==> src/rtl/mem_port_arbiter.sv <==
// ---------------------------------------------------------------------------
// mem_port_arbiter
//
// Shares one memory port between the instruction-fetch requester (I) and the
// load/store requester (D). The winning request is registered onto the master
// port; the source of every granted request is pushed into a small tag FIFO so
// that the in-order memory responses are steered back to the right requester.
//
// Parameters:
//   ADDR_W    address width
//   DATA_W    data width
//   MAX_OUTS  maximum outstanding requests (power of 2, >= 2)
//
// Build option:
//   MEM_ARB_DPRIO_EN  when defined, D always wins a tie (fixed priority);
//                     otherwise ties are resolved round-robin, D first.
//
// Ports:
//   clk, rst                      clock, asynchronous active-high reset
//   i_req_valid/ready/addr        fetch request channel
//   i_rsp_valid/ready/data        fetch response channel
//   d_req_valid/ready/addr/we/wdata  LSU request channel
//   d_rsp_valid/ready/data        LSU response channel (load data or store ack)
//   m_req_valid/ready/addr/we/wdata  registered memory request channel
//   m_rsp_valid/ready/data        memory response channel, in request order
// ---------------------------------------------------------------------------
module mem_port_arbiter #(
    parameter int ADDR_W   = 32,
    parameter int DATA_W   = 32,
    parameter int MAX_OUTS = 4
) (
    input  logic              clk,
    input  logic              rst,

    input  logic              i_req_valid,
    output logic              i_req_ready,
    input  logic [ADDR_W-1:0] i_req_addr,
    output logic              i_rsp_valid,
    input  logic              i_rsp_ready,
    output logic [DATA_W-1:0] i_rsp_data,

    input  logic              d_req_valid,
    output logic              d_req_ready,
    input  logic [ADDR_W-1:0] d_req_addr,
    input  logic              d_req_we,
    input  logic [DATA_W-1:0] d_req_wdata,
    output logic              d_rsp_valid,
    input  logic              d_rsp_ready,
    output logic [DATA_W-1:0] d_rsp_data,

    output logic              m_req_valid,
    input  logic              m_req_ready,
    output logic [ADDR_W-1:0] m_req_addr,
    output logic              m_req_we,
    output logic [DATA_W-1:0] m_req_wdata,
    input  logic              m_rsp_valid,
    output logic              m_rsp_ready,
    input  logic [DATA_W-1:0] m_rsp_data
);

    localparam int PTR_W = $clog2(MAX_OUTS);
    localparam int CNT_W = PTR_W + 1;
    localparam logic [CNT_W-1:0] CNT_MAX = CNT_W'(MAX_OUTS);

    // Master request register
    logic              m_req_valid_q, m_req_valid_d;
    logic [ADDR_W-1:0] m_req_addr_q,  m_req_addr_d;
    logic              m_req_we_q,    m_req_we_d;
    logic [DATA_W-1:0] m_req_wdata_q, m_req_wdata_d;

    // Tag FIFO: one bit per outstanding request, 0 = I, 1 = D
    logic [MAX_OUTS-1:0] tag_q;
    logic [PTR_W-1:0]    wr_ptr_q, wr_ptr_d;
    logic [PTR_W-1:0]    rd_ptr_q, rd_ptr_d;
    logic [CNT_W-1:0]    count_q,  count_d;

    logic empty;
    logic head_is_d;
    logic pop;
    logic cke;
    logic room;
    logic eligible;
    logic tie_pick_d;
    logic sel_d;
    logic push;

`ifndef MEM_ARB_DPRIO_EN
    // Source of the most recent grant, 0 = I, 1 = D
    logic last_grant_q;
`endif

    // -----------------------------------------------------------------------
    // Response routing
    // -----------------------------------------------------------------------
    always_comb begin
        empty       = (count_q == '0);
        head_is_d   = tag_q[rd_ptr_q];
        i_rsp_valid = m_rsp_valid & ~empty & ~head_is_d;
        d_rsp_valid = m_rsp_valid & ~empty &  head_is_d;
        i_rsp_data  = m_rsp_data;
        d_rsp_data  = m_rsp_data;
        // A beat with nothing outstanding is accepted and thrown away so a
        // misbehaving memory cannot wedge the port.
        m_rsp_ready = empty | (head_is_d ? d_rsp_ready : i_rsp_ready);
        pop         = m_rsp_valid & m_rsp_ready & ~empty;
    end

    // -----------------------------------------------------------------------
    // Grant
    // -----------------------------------------------------------------------
`ifdef MEM_ARB_DPRIO_EN
    assign tie_pick_d = 1'b1;
`else
    assign tie_pick_d = ~last_grant_q;
`endif

    always_comb begin
        cke = ~m_req_valid_q | m_req_ready;
        // A response retired this cycle frees a slot for a grant this cycle,
        // so a full port keeps streaming at one request per cycle.
        room     = (count_q < CNT_MAX) | pop;
        eligible = cke & room;
        sel_d    = d_req_valid & (~i_req_valid | tie_pick_d);
        push     = eligible & (i_req_valid | d_req_valid);
        i_req_ready = eligible & ~sel_d;
        d_req_ready = eligible &  sel_d;
    end

    // -----------------------------------------------------------------------
    // Next state
    // -----------------------------------------------------------------------
    always_comb begin
        m_req_valid_d = m_req_valid_q;
        m_req_addr_d  = m_req_addr_q;
        m_req_we_d    = m_req_we_q;
        m_req_wdata_d = m_req_wdata_q;
        if (cke) begin
            m_req_valid_d = push;
            if (push) begin
                if (sel_d) begin
                    m_req_addr_d  = d_req_addr;
                    m_req_we_d    = d_req_we;
                    m_req_wdata_d = d_req_wdata;
                end else begin
                    m_req_addr_d  = i_req_addr;
                    m_req_we_d    = 1'b0;
                    m_req_wdata_d = '0;
                end
            end
        end

        wr_ptr_d = wr_ptr_q + PTR_W'(push);
        rd_ptr_d = rd_ptr_q + PTR_W'(pop);

        count_d = count_q;
        case ({push, pop})
            2'b10:   count_d = count_q + CNT_W'(1);
            2'b01:   count_d = count_q - CNT_W'(1);
            default: count_d = count_q;
        endcase
    end

    // -----------------------------------------------------------------------
    // Registers
    // -----------------------------------------------------------------------
    always_ff @(posedge clk or posedge rst) begin
        if (rst) begin
            m_req_valid_q <= 1'b0;
            m_req_addr_q  <= '0;
            m_req_we_q    <= 1'b0;
            m_req_wdata_q <= '0;
            tag_q         <= '0;
            wr_ptr_q      <= '0;
            rd_ptr_q      <= '0;
            count_q       <= '0;
        end else begin
            m_req_valid_q <= m_req_valid_d;
            m_req_addr_q  <= m_req_addr_d;
            m_req_we_q    <= m_req_we_d;
            m_req_wdata_q <= m_req_wdata_d;
            wr_ptr_q      <= wr_ptr_d;
            rd_ptr_q      <= rd_ptr_d;
            count_q       <= count_d;
            // When full, the slot written here is the one being popped this
            // cycle; its old value has already been used for routing.
            if (push) begin
                tag_q[wr_ptr_q] <= sel_d;
            end
        end
    end

`ifndef MEM_ARB_DPRIO_EN
    always_ff @(posedge clk or posedge rst) begin
        if (rst) begin
            last_grant_q <= 1'b0;
        end else if (push) begin
            last_grant_q <= sel_d;
        end
    end
`endif

    assign m_req_valid = m_req_valid_q;
    assign m_req_addr  = m_req_addr_q;
    assign m_req_we    = m_req_we_q;
    assign m_req_wdata = m_req_wdata_q;

endmodule
==> config.mk <==
export PLATFORM = ihp-sg13g2
export DESIGN_NAME = mem_port_arbiter
export DESIGN_NICKNAME = d
export VERILOG_FILES = /design/src/rtl/mem_port_arbiter.sv
export SDC_FILE = /design/constraint.sdc
export NUM_CORES = 1
export LEC_CHECK = 0
export BUFFER_PORTS_ARGS = -buffer_cell sg13g2_buf_1
export CORE_MARGIN = 17
export CORE_UTILIZATION = 43
export DETAILED_ROUTE_END_ITERATION = 16
export PLACE_DENSITY = 0.8
export SLEW_MARGIN = 20
export SYNTH_ARGS = -nofsm -noshare
export SYNTH_HDL_FRONTEND = slang
export SYNTH_SLANG_ARGS = --single-unit
export TNS_END_PERCENT = 100
==> constraint.sdc <==
create_clock -name clk -period 4.28 [get_ports clk]
set_clock_uncertainty 0.05 [all_clocks]
set_input_delay 0.214 -clock clk [delete_from_list [all_inputs] [get_ports clk]]
set_output_delay 0.214 -clock clk [all_outputs]
set_load 0.02 [all_outputs]
* Yosys cells after proc, flatten, opt, wreduce, memory -nomap -nowiden
Index checks and enable logic that the tools add are counted.
Widths: inputs -> output; s select.
** Word-level totals
- Register bits after elaboration :: 78
- Output and inout port bits :: 135
** Cells by class
- Add/subtract/negate cells :: 4
- Order comparisons :: 4
- Equal/unequal tests :: 2
- Multiplexer cells :: 10
- Bitwise logic cells :: 21
- Reduce and logical (&&, ||, !) cells :: 4
** Operators by type and width (count)
- $mux 32 :: 2
- $and 1x1->1 :: 10
- $lt 2x3->1 const B :: 2
- $not 1->1 :: 6
- $pmux 3 s2 :: 1
- $or 1x1->1 :: 5
- $add 2x1->2 :: 2
- $bwmux 4 :: 1
- $mux 1 :: 4
- $add 3x1->3 const B :: 1
- $logic_not 3->1 :: 1
- $lt 3x3->1 const B :: 1
- $sub 3x1->3 const B :: 1
- $bmux 1 s2 :: 1
- $demux 1 s2 :: 1
- $eq 2x1->1 const B :: 1
- $eq 2x2->1 const B :: 1
- $ge 2x1->1 const B :: 1
- $reduce_and 2->1 :: 1
- $reduce_bool 2->1 :: 1
- $logic_and 1x1->1 :: 1

* Longest topological paths before layout
Gate-level depths: netlist of the first run.
- Depth in word-level cells :: 11
- Gate-level depth with buffers :: 8
- Mapped depth without buffers :: 5

* Least setup slack after synthesis of the first run
No wires, ideal clock.
- Path kind :: register -> output
- From :: register rd_ptr_q[0]
- To :: output d_req_ready
- Arrival time :: 1219 ps
- Data required time :: 4016 ps
- Path slack :: 2797 ps
- Cell stages (with the launch flop) :: 9
- Buffers on the path :: 3
- Path through :: dfrbpq_1 > mux4_1 > mux2_1 > buf_8 > a21oi_2 > nand3b_1 > buf_4 > buf_8 > inv_1
** On the way
- Word-level cells in the longest chain between the ends :: 9
** RTL lines
- from (decl) :: RTL line 74 : logic [PTR_W-1:0] rd_ptr_q, rd_ptr_d;
- from (signal assigned) :: RTL line 182 : rd_ptr_q <= rd_ptr_d;
- $bmux 1 s2 :: RTL line 97 : head_is_d = tag_q[rd_ptr_q];
- $mux 1 (implied by the code) :: RTL line 97
- $mux 1 :: RTL line 104 : m_rsp_ready = empty | (head_is_d ? d_rsp_ready : i_rsp_ready);
- $or 1x1->1 :: RTL line 104
- $and 1x1->1 (2 in series) :: RTL line 105 : pop = m_rsp_valid & m_rsp_ready & ~empty;
- $or 1x1->1 :: RTL line 121 : room = (count_q < CNT_MAX) | pop;
- $and 1x1->1 :: RTL line 122 : eligible = cke & room;
- $and 1x1->1 :: RTL line 126 : d_req_ready = eligible & sel_d;
- to (decl) :: RTL line 43 : output logic d_req_ready,
Every way passes these cells. The select of a mux whose other input is x is not followed.

* Worst setup path in the final report of the first run
Same ends and word-level chain as after synthesis.

==> impl_metrics.ini, run 1 <==
[timing]
hold_viol = 0
slew_violations = 0
setup_violations = 0
tightest_slew_ns = 0.338
period_needed_ns = 2.24
fmax_ghz = 0.446
max_slew_margin = 0.865
rsz0062_at_grt = no
final.setup.tns_ns = 0
drv_fanout = 1
min_period_over_period = 0.524

[synthesis]
yosys.area_share.simple = 0.0407
synth_comb_area_leader = multiplexers
synth_area_per_cell_um2 = 18.5
yosysWarningCount = 1
ys_seq_elements = 78
synth_top_area_cell = dfrbpq_1
syn_nets = 528
synthDistinctLibCells = 30
syn_inst = 391
synth_xor_area_frac = 0.00805
synth_most_common_cell = dfrbpq_1
synth_top_area_frac = 0.530
synth-main-ff-cell = dfrbpq_1
netlist_top_cells_count = dfrbpq_1 (78), buf_1 (73), o21ai_1 (73), mux2_1 (67), inv_1 (42)
synth_mux_area_frac = 0.182
netlist_area_um2 = 7210
synth_compound_area_frac = 0.102
synth-seq-area-share = 0.530
yosys-top-cells-area = dfrbpq_1 (53%), mux2_1 (17%), o21ai_1 (9.2%), buf_1 (7.3%), inv_1 (3.2%)

[grt]
antenna_found_initial = 0
grt_start_max_net_pins = 17
grtUsagemetal3 = 0.123
track_usage = 0.0775
use_metal2 = 0.192
grt_overflow = 0
busiest_layer = Metal2
metal4_usage = 0.00376
grt_pass1_vias = 3310
grt_pass1_wl_um = 23400

[routing]
first_iter_violations = 254
routed_via_density = 5.74
wl_per_cell_um = 28.4
antenna_left = 0
drt_wl_total_um = 15800
firstDrtPassIters = 4
drcViolationCount = 0
vias = 3195

[critical_path]
worst_setup_path_start_kind = register
required_ns = 4.02
crit_type = register to output port
crit_start = rd_ptr_q[0]
reg2regPathDepth = 8
regToRegSetupSlack_ns = 2.08
worstPathMaxFanout = 8
worstPathArrival_ns = 1.98
crit_path_end_kind = output port
rr_endpoint = m_req_addr[17]
r2r-start = rd_ptr_q[0]

[floorplan]
die_y_um = 164
die_x_um = 164
die_area_um2 = 26700
rows = 33
initial_core_util = 0.448
ios = 272
tapcell.inserted = 0
core-area_um2 = 16100

[power_and_ir_drop]
seqPwrFrac = 0.539
p_total_uw = 2930
clockPowerShare = 0.159
p_leak_uw = 0.522
vdd_drop_max_mv = 2.86
power_switching_uw = 820
switching_share = 0.280
p_per_area_nw_per_um2 = 336
power_frac_comb = 0.302
p_int_uw = 2110

[layout]
num_antenna_cells = 0
instances_no_fill = 557
drive_gt1_frac = 0.0431
fillers = 858
final_util = 0.540
fin_nets = 694
ff_latch_area_um2 = 3820
multiInputGateArea_um2 = 2400
area_growth_pct = 20.6

[clocking]
path_clk_slew_ns = 0.03
htree_levels = 4
clk_latency_ns = 0.33
cts_tree = done
cts_buffer_depth = 2
cts_resized = 0
cts_setup_buffers = 0
cts-hold-fix-buffers = 12
cts_root_buf = buf_4
cts_made_buffers = 17
cts_sinks = 78

[hold_path]
whs_path_depth = 3
hold_end = m_req_wdata[26]
min_from = d_req_wdata[26]
min_path_type = primary input to register

[place]
dp_hpwl_um = 12700
gp_congestion = 0.554
io_buffers = 175
place_inst = 520

[run_status]
status = complete, but fails checks
violations = max-fanout violations

[flow_run]
drv_cap = 0
[kinds of logic (layout without fill, tap and decap cells)]
group                     Yosys count  count (layout)
xor gates and xnor gates            4               4
DFF                                78              78
AOI/OAI and AO/OA                  80              80
and+or+nand+nor                    31              31
muxes                              71              71
buffers and inverters             127             293
[worst max-delay path by stage]
| stage | slack [ns] | to | cells after the start |
|---|---|---|---|
| after floorplan | 2.45 | count_q[0] | 1 |
| after global placement | 2.24 | m_req_addr[13] | 8 |
| after detailed placement | 2.09 | m_req_addr[17] | 8 |
| after CTS | 2.02 | d_req_ready | 7 |
| after global routing | 1.87 | d_req_ready | 7 |
| final | 2.04 | d_req_ready | 7 |
[per-layer routing]
metal	vias up	wire length [um]
Metal5	-	12
Metal2	1452	8120
Metal3	101	7280
Metal1	1639	-
Metal4	3	382
[cell usage in the layout, fill, tap and decap left out, types with 2 or more instances in the layout]
master	netlist	layout
buf_1	73	214
dfrbpq_1	78	78
o21ai_1	73	73
mux2_1	67	67
inv_1	42	44
dlygate4sd3_1	0	18
buf_8	8	16
nand2b_1	5	5
nor2_1	5	5
nor4_1	5	5
a21oi_1	4	4
nand2_1	3	3
mux2_2	3	3
nor3_1	3	3
xnor2_1	3	3
nand3_1	2	2
[state kept, by name (all words and copies together) (netlist names)]
signal / count
m_req_addr: 32
count_q: 3
m_req_we: 1
tag_q: 4
m_req_wdata: 32
m_req_valid: 1
last_grant_q: 1
rd_ptr_q: 2
wr_ptr_q: 2
[critical path, cell delays in order (launching register included)]
cell and delay [ns]:
dfrbpq_1 0.22, mux4_1 0.28, mux2_1 0.24, a21oi_2 0.17, nand3b_1 0.34, buf_1 0.21
inv_1 0.06, buf_1 0.13
[final cells by class]
class,instances,area share
clock buffer,17,0.0450
clock inverter,2,0.00125
inverter,42,0.0263
multi-input combinational,186,0.276
sequential,78,0.439
timing repair buffer,232,0.212
[power by group through the flow]
stage	sequential (uW)	clock (uW)	combinational, uW
after floorplan	1730	0	483
after CTS	1580	473	889
after global placement	1580	0	850
after detailed placement	1590	0	879
after global routing	1610	502	961
final	1580	464	885
[per-stage QoR]
stage | setup slack (ns) | hold slack [ns] | area [um^2]
floorplan | 2.45 | 0.213 | 7210
global placement | 2.24 | 0.230 | 8010
detailed placement | 2.09 | 0.237 | 8010
CTS | 2.02 | 0.000775 | 8610
global route | 1.87 | 0.00154 | 8700
finish | 2.04 | 0.0126 | 8700
(Power assumes the default switching activity.)
==> run 2, diff against run 1 <==
--- a/config.mk
+++ b/config.mk
@@ -5,9 +5,10 @@
 export SDC_FILE = /design/constraint.sdc
 export NUM_CORES = 1
 export LEC_CHECK = 0
+export ABC_AREA = 1
 export BUFFER_PORTS_ARGS = -buffer_cell sg13g2_buf_1
 export CORE_MARGIN = 17
-export CORE_UTILIZATION = 43
+export CORE_UTILIZATION = 41
 export DETAILED_ROUTE_END_ITERATION = 16
 export PLACE_DENSITY = 0.8
 export SLEW_MARGIN = 20
==> constraint.sdc (replaced) <==
create_clock -name clk -period 1.8 [get_ports clk]
set_clock_uncertainty 0.05 [all_clocks]
set_input_delay 0.09 -clock clk [delete_from_list [all_inputs] [get_ports clk]]
set_output_delay 0.09 -clock clk [all_outputs]
set_load 0.02 [all_outputs]
==> impl_metrics.ini, run 2 <==
[layout]
fin_nets = 870
drive_gt1_frac = 0.0682
fillers = 833
area_growth_pct = 42.2
num_antenna_cells = 0
instances_no_fill = 733
layout_commonest_cell = buf_1
final_util = 0.599
final_area_um2 = 10000
layout_common_cells = buf_1 (212), o21ai_1 (97), dlygate4sd3_1 (97)

[synthesis]
synthDistinctLibCells = 23
netlist_top_cells_count = o21ai_1 (97), nand2_1 (86), dfrbpq_1 (78), buf_1 (75), inv_1 (48)
synth_top_area_frac = 0.541
synth_most_common_cell = o21ai_1
synth_top_area_cell = dfrbpq_1
yosysWarningCount = 1
syn_nets = 613
yosys-top-cells-area = dfrbpq_1 (54%), o21ai_1 (12%), nand2_1 (8.8%), buf_1 (7.7%), nand2b_1 (4.2%)
ys_seq_elements = 78
netlist_area_um2 = 7070
synth-main-ff-cell = dfrbpq_1
syn_inst = 476
synth-seq-area-share = 0.541
synth_area_per_cell_um2 = 14.8

[floorplan]
die_y_um = 165
rows = 34
ios = 272
tapcell.inserted = 0
die_area_um2 = 27300
initial_core_util = 0.421
die_x_um = 165
core-area_um2 = 16800

[critical_path]
worst_setup_path_start_kind = register
crit_type = register to register
crit_path_end_kind = register
worstPathMaxFanout = 8
worstPathArrival_ns = 1.81
required_ns = 1.96

[timing]
hold_viol = 0
min_period_over_period = 0.915
slew_violations = 0
fmax_ghz = 0.607
setup_violations = 0
tightest_slew_ns = 0.240
final.setup.tns_ns = 0
drv_fanout = 1
max_slew_margin = 0.904
rsz0062_at_grt = no
period_needed_ns = 1.65

[routing]
routed_via_density = 5.62
drt_wl_total_um = 20000
drcViolationCount = 0
vias = 4122
wl_per_cell_um = 27.3
first_iter_violations = 347
firstDrtPassIters = 4
antenna_left = 0

[run_status]
violations = max-fanout violations
status = complete, but fails checks

[flow_run]
drv_cap = 0

[clocking]
clk_latency_ns = 0.33
cts_root_buf = buf_4
cts_sinks = 78
cts_tree = done
cts_made_buffers = 17
htree_levels = 4
cts_buffer_depth = 2
path_clk_slew_ns = 0.03

[place]
post_dp_cell_area_um2 = 7990
dp_hpwl_um = 13100
io_buffers = 175
gp_congestion = 0.610
place_inst = 612

[power_and_ir_drop]
p_total_uw = 7540
vdd_drop_max_mv = 13.0
p_per_area_nw_per_um2 = 751
p_leak_uw = 0.507

[grt]
grt_pass1_vias = 4158
grt_overflow = 0
grt_pass1_wl_um = 29800
grt_start_max_net_pins = 17
antenna_found_initial = 0
track_usage = 0.0979

[hold_path]
min_path_type = primary input to register
[run 2: cell count changes after synthesis, sizes merged, moves of 3 or more]
cell,delta
mux2,-70
nand3,+9
nand2b,+29
nand4,+5
nor4,-5
inv,+9
o21ai,+24
nand2,+92
nor3,-3
[run 2: path summary, 6_finish.rpt]
check	startpoint	endpoint	slack, ns	depth (start not counted)
worst max-delay path	last_grant_q	m_req_addr[8]	0.15	9
worst min-delay path	m_req_ready	m_req_valid	0.05	6
worst max register to register	last_grant_q	m_req_addr[8]	0.15	9
worst min register to register	m_req_addr[2]	m_req_addr[2]	0.24	2
max in group asynchronous	rst	m_req_wdata[29]	1.10	4
min in group asynchronous	rst	m_req_wdata[27]	0.07	2
[run 2: metal layers]
layer | up-vias | part of all wire | global-route usage | wire length [um]
Metal3 | 198 | 0.41 | 0.134 | 8180
Metal4 | 2 | 0.059 | 0.00927 | 1170
Metal5 | - | 0.00020 | 0 | 4
Metal2 | 1905 | 0.53 | 0.264 | 10600
Metal1 | 2017 | - | - | -
[run 2: kinds of logic (layout without fill, tap and decap cells)]
group	after synthesis	count (layout)	synth area share
AO/OA/AOI/OAI	101	101	0.131
XOR/XNOR	4	4	0.00822
buffers and inverters	137	394	0.139
flip-flops	78	78	0.541
AND/OR/NAND/NOR	156	156	0.181
[run 2: what timing repair did]
item / in CTS / in global routing
setup buffers: 1 / 4
pin swaps: 1 / 1
hold buffers: 97 / 0
setup endpoints to repair: 1 / 37
gates resized for setup: 1 / 13
hold endpoints to repair: 65 / 0
[run 2: critical path, cell delays in order, from the launching register on]
cell and delay (ns):
dfrbpq_1 0.19, nand2_1 0.06, nand2_2 0.10, buf_1 0.18
buf_1 0.17, buf_1 0.19, nand2b_1 0.10, o21ai_1 0.05
dlygate4sd3_1 0.39, o21ai_1 0.06
[run 2: layout make-up]
cell class / instances / area [um^2] / area share
multi-input combinational: 261 / 2270 / 0.226
sequential: 78 / 3820 / 0.380
clock inverter: 2 / 10.9 / 0.00108
clock buffer: 17 / 392 / 0.0390
inverter: 51 / 287 / 0.0285
timing repair buffer: 324 / 3260 / 0.325
[run 2: metrics by stage]
stage / hold slack [ns] / worst slack, ns
floorplan: 0.133 / 0.0976
global placement: 0.130 / 0.198
detailed placement: 0.130 / 0.0559
CTS: 0.0466 / 0.0774
global route: 0.0661 / 0.00987
finish: 0.0521 / 0.154
[run 2: where the power goes]
| part | internal [uW] | total (uW) | switching (uW) |
|---|---|---|---|
| Clock | 673 | 1130 | 458 |
| Sequential | 3530 | 3840 | 313 |
| Combinational | 985 | 2570 | 1590 |
==> run 3, diff against run 2 <==
--- a/config.mk
+++ b/config.mk
@@ -5,7 +5,6 @@
 export SDC_FILE = /design/constraint.sdc
 export NUM_CORES = 1
 export LEC_CHECK = 0
-export ABC_AREA = 1
 export BUFFER_PORTS_ARGS = -buffer_cell sg13g2_buf_1
 export CORE_MARGIN = 17
 export CORE_UTILIZATION = 41
==> impl_metrics.ini, run 3 (same netlist as run 1, synthesis figures left out) <==
[clocking]
cts_root_buf = buf_4
path_clk_slew_ns = 0.03
htree_levels = 4
cts_buffer_depth = 2
cts_tree = done
clk_latency_ns = 0.33
cts_made_buffers = 17
cts_sinks = 78

[critical_path]
cpLargestDelayFamily = buffers and inverters
cpMostUsedCell = buf_1
worstPathArrival_ns = 1.92
critPathBufInv = 6
path_cells = dlygate4sd3_1 > buf_1 > inv_1 > a21oi_1 > buf_1 > buf_1 > mux2_1 > dlygate4sd3_1 > mux2_2
worstPathMaxFanout = 8
cpPeakStageDelay_ns = 0.39
crit_type = primary input to register
required_ns = 1.96
worst_setup_path_start_kind = primary input
cpMaxStageDelayCell = dlygate4sd3_1
crit_path_end_kind = register

[grt]
grt_pass1_wl_um = 26800
grt_start_max_net_pins = 17
grt_pass1_vias = 3611
antenna_found_initial = 0
track_usage = 0.0859
grt_overflow = 0

[power_and_ir_drop]
p_per_area_nw_per_um2 = 736
vdd_drop_max_mv = 13.5
p_leak_uw = 0.535

[timing]
fmax_ghz = 0.567
fin_hold_ws_ns = 0.0143
tightest_slew_ns = 0.268
setup_violations = 0
hold_viol = 0
setup_ws_ns = 0.0359
max_slew_margin = 0.893
min_period_over_period = 0.980
slew_violations = 0
period_needed_ns = 1.76
drv_fanout = 1

[routing]
first_iter_violations = 191
firstDrtPassIters = 4
wl_per_cell_um = 29.0
metal2Wirelength_um = 9430
vias = 3476
drt_wl_total_um = 18100
dr_wl_metal3_um = 8200
wl_metal4_um = 449
drcViolationCount = 0
antenna_left = 0
routed_via_density = 5.58

[floorplan]
die_y_um = 167
core-area_um2 = 17000
initial_core_util = 0.425
ios = 272
rows = 34
tapcell.inserted = 0
die_x_um = 167
die_area_um2 = 27800

[flow_run]
drv_cap = 0

[layout]
drive_gt1_frac = 0.0578
num_antenna_cells = 0
instances_no_fill = 623
layout_common_cells = buf_1 (213), dfrbpq_1 (78), o21ai_1 (73), dlygate4sd3_1 (73), mux2_1 (67)
layout_commonest_cell = buf_1
area_growth_pct = 34.9
fin_nets = 760

[place]
gp_congestion = 0.613
dp_hpwl_um = 12800
place_inst = 529
io_buffers = 175
place_ws_ns = 0.123

[run_status]
violations = max-fanout violations
status = complete, but fails checks

[hold_path]
min_path_type = primary input to register
-- run 3: what timing repair did --
action / in CTS / in global routing
endpoints found under the setup margin: 1 / 18
cloned: 0 / 0
setup buffers: 2 / 0
endpoints found under the hold margin: 53 / 4
hold buffers: 67 / 6
gates resized for setup: 0 / 5
-- run 3: power by group --
group          switching, uW  total, uW  internal (uW)
Combinational           1260       2290           1030
Sequential               303       3760           3460
Clock                    438       1110            672
-- run 3: path summary, 6_finish.rpt --
kind | cells past startpoint | slack [ns] | from | endpoint
max reg2reg | 6 | 0.11 | last_grant_q | m_req_addr[31]
min | 3 | 0.01 | i_req_addr[16] | m_req_addr[16]
min reg2reg | 2 | 0.24 | m_req_wdata[10] | m_req_wdata[10]
min in group asynchronous | 2 | 0.02 | rst | m_req_wdata[25]
max | 9 | 0.04 | d_req_valid | m_req_addr[31]
max in group asynchronous | 4 | 1.15 | rst | last_grant_q
-- run 3: cell type report --
class,instances,area [um^2]
clock buffer,17,392
clock inverter,2,10.9
fill,854,7240
inverter,42,229
multi-input combinational,186,2400
sequential,78,3820
timing repair buffer,298,2870
-- run 3: metrics by stage --
| step | total power, uW | setup TNS (ns) | utilization | area [um^2] |
|---|---|---|---|---|
| after floorplan | 5260 | 0 | - | 7210 |
| after global placement | 5820 | 0 | 0.478 | 8100 |
| after detailed placement | 5900 | 0 | 0.478 | 8100 |
| after CTS | 7170 | 0 | 0.567 | 9620 |
| after global routing | 7520 | -0.00242 | 0.573 | 9730 |
| final | 7160 | 0 | 0.573 | 9730 |
-- run 3: per-layer routing --
layer / track usage / up-vias / share of wire
Metal1: - / 1775 / -
Metal2: 0.218 / 1583 / 0.52
Metal3: 0.132 / 118 / 0.45
Metal4: 0.00427 / 0 / 0.025
Metal5: 0 / - / 0
-- run 3: tightest hold or removal path, stage by stage --
cell and delay [ns]:
buf_1 0.05, mux2_1 0.09, mux2_1 0.09
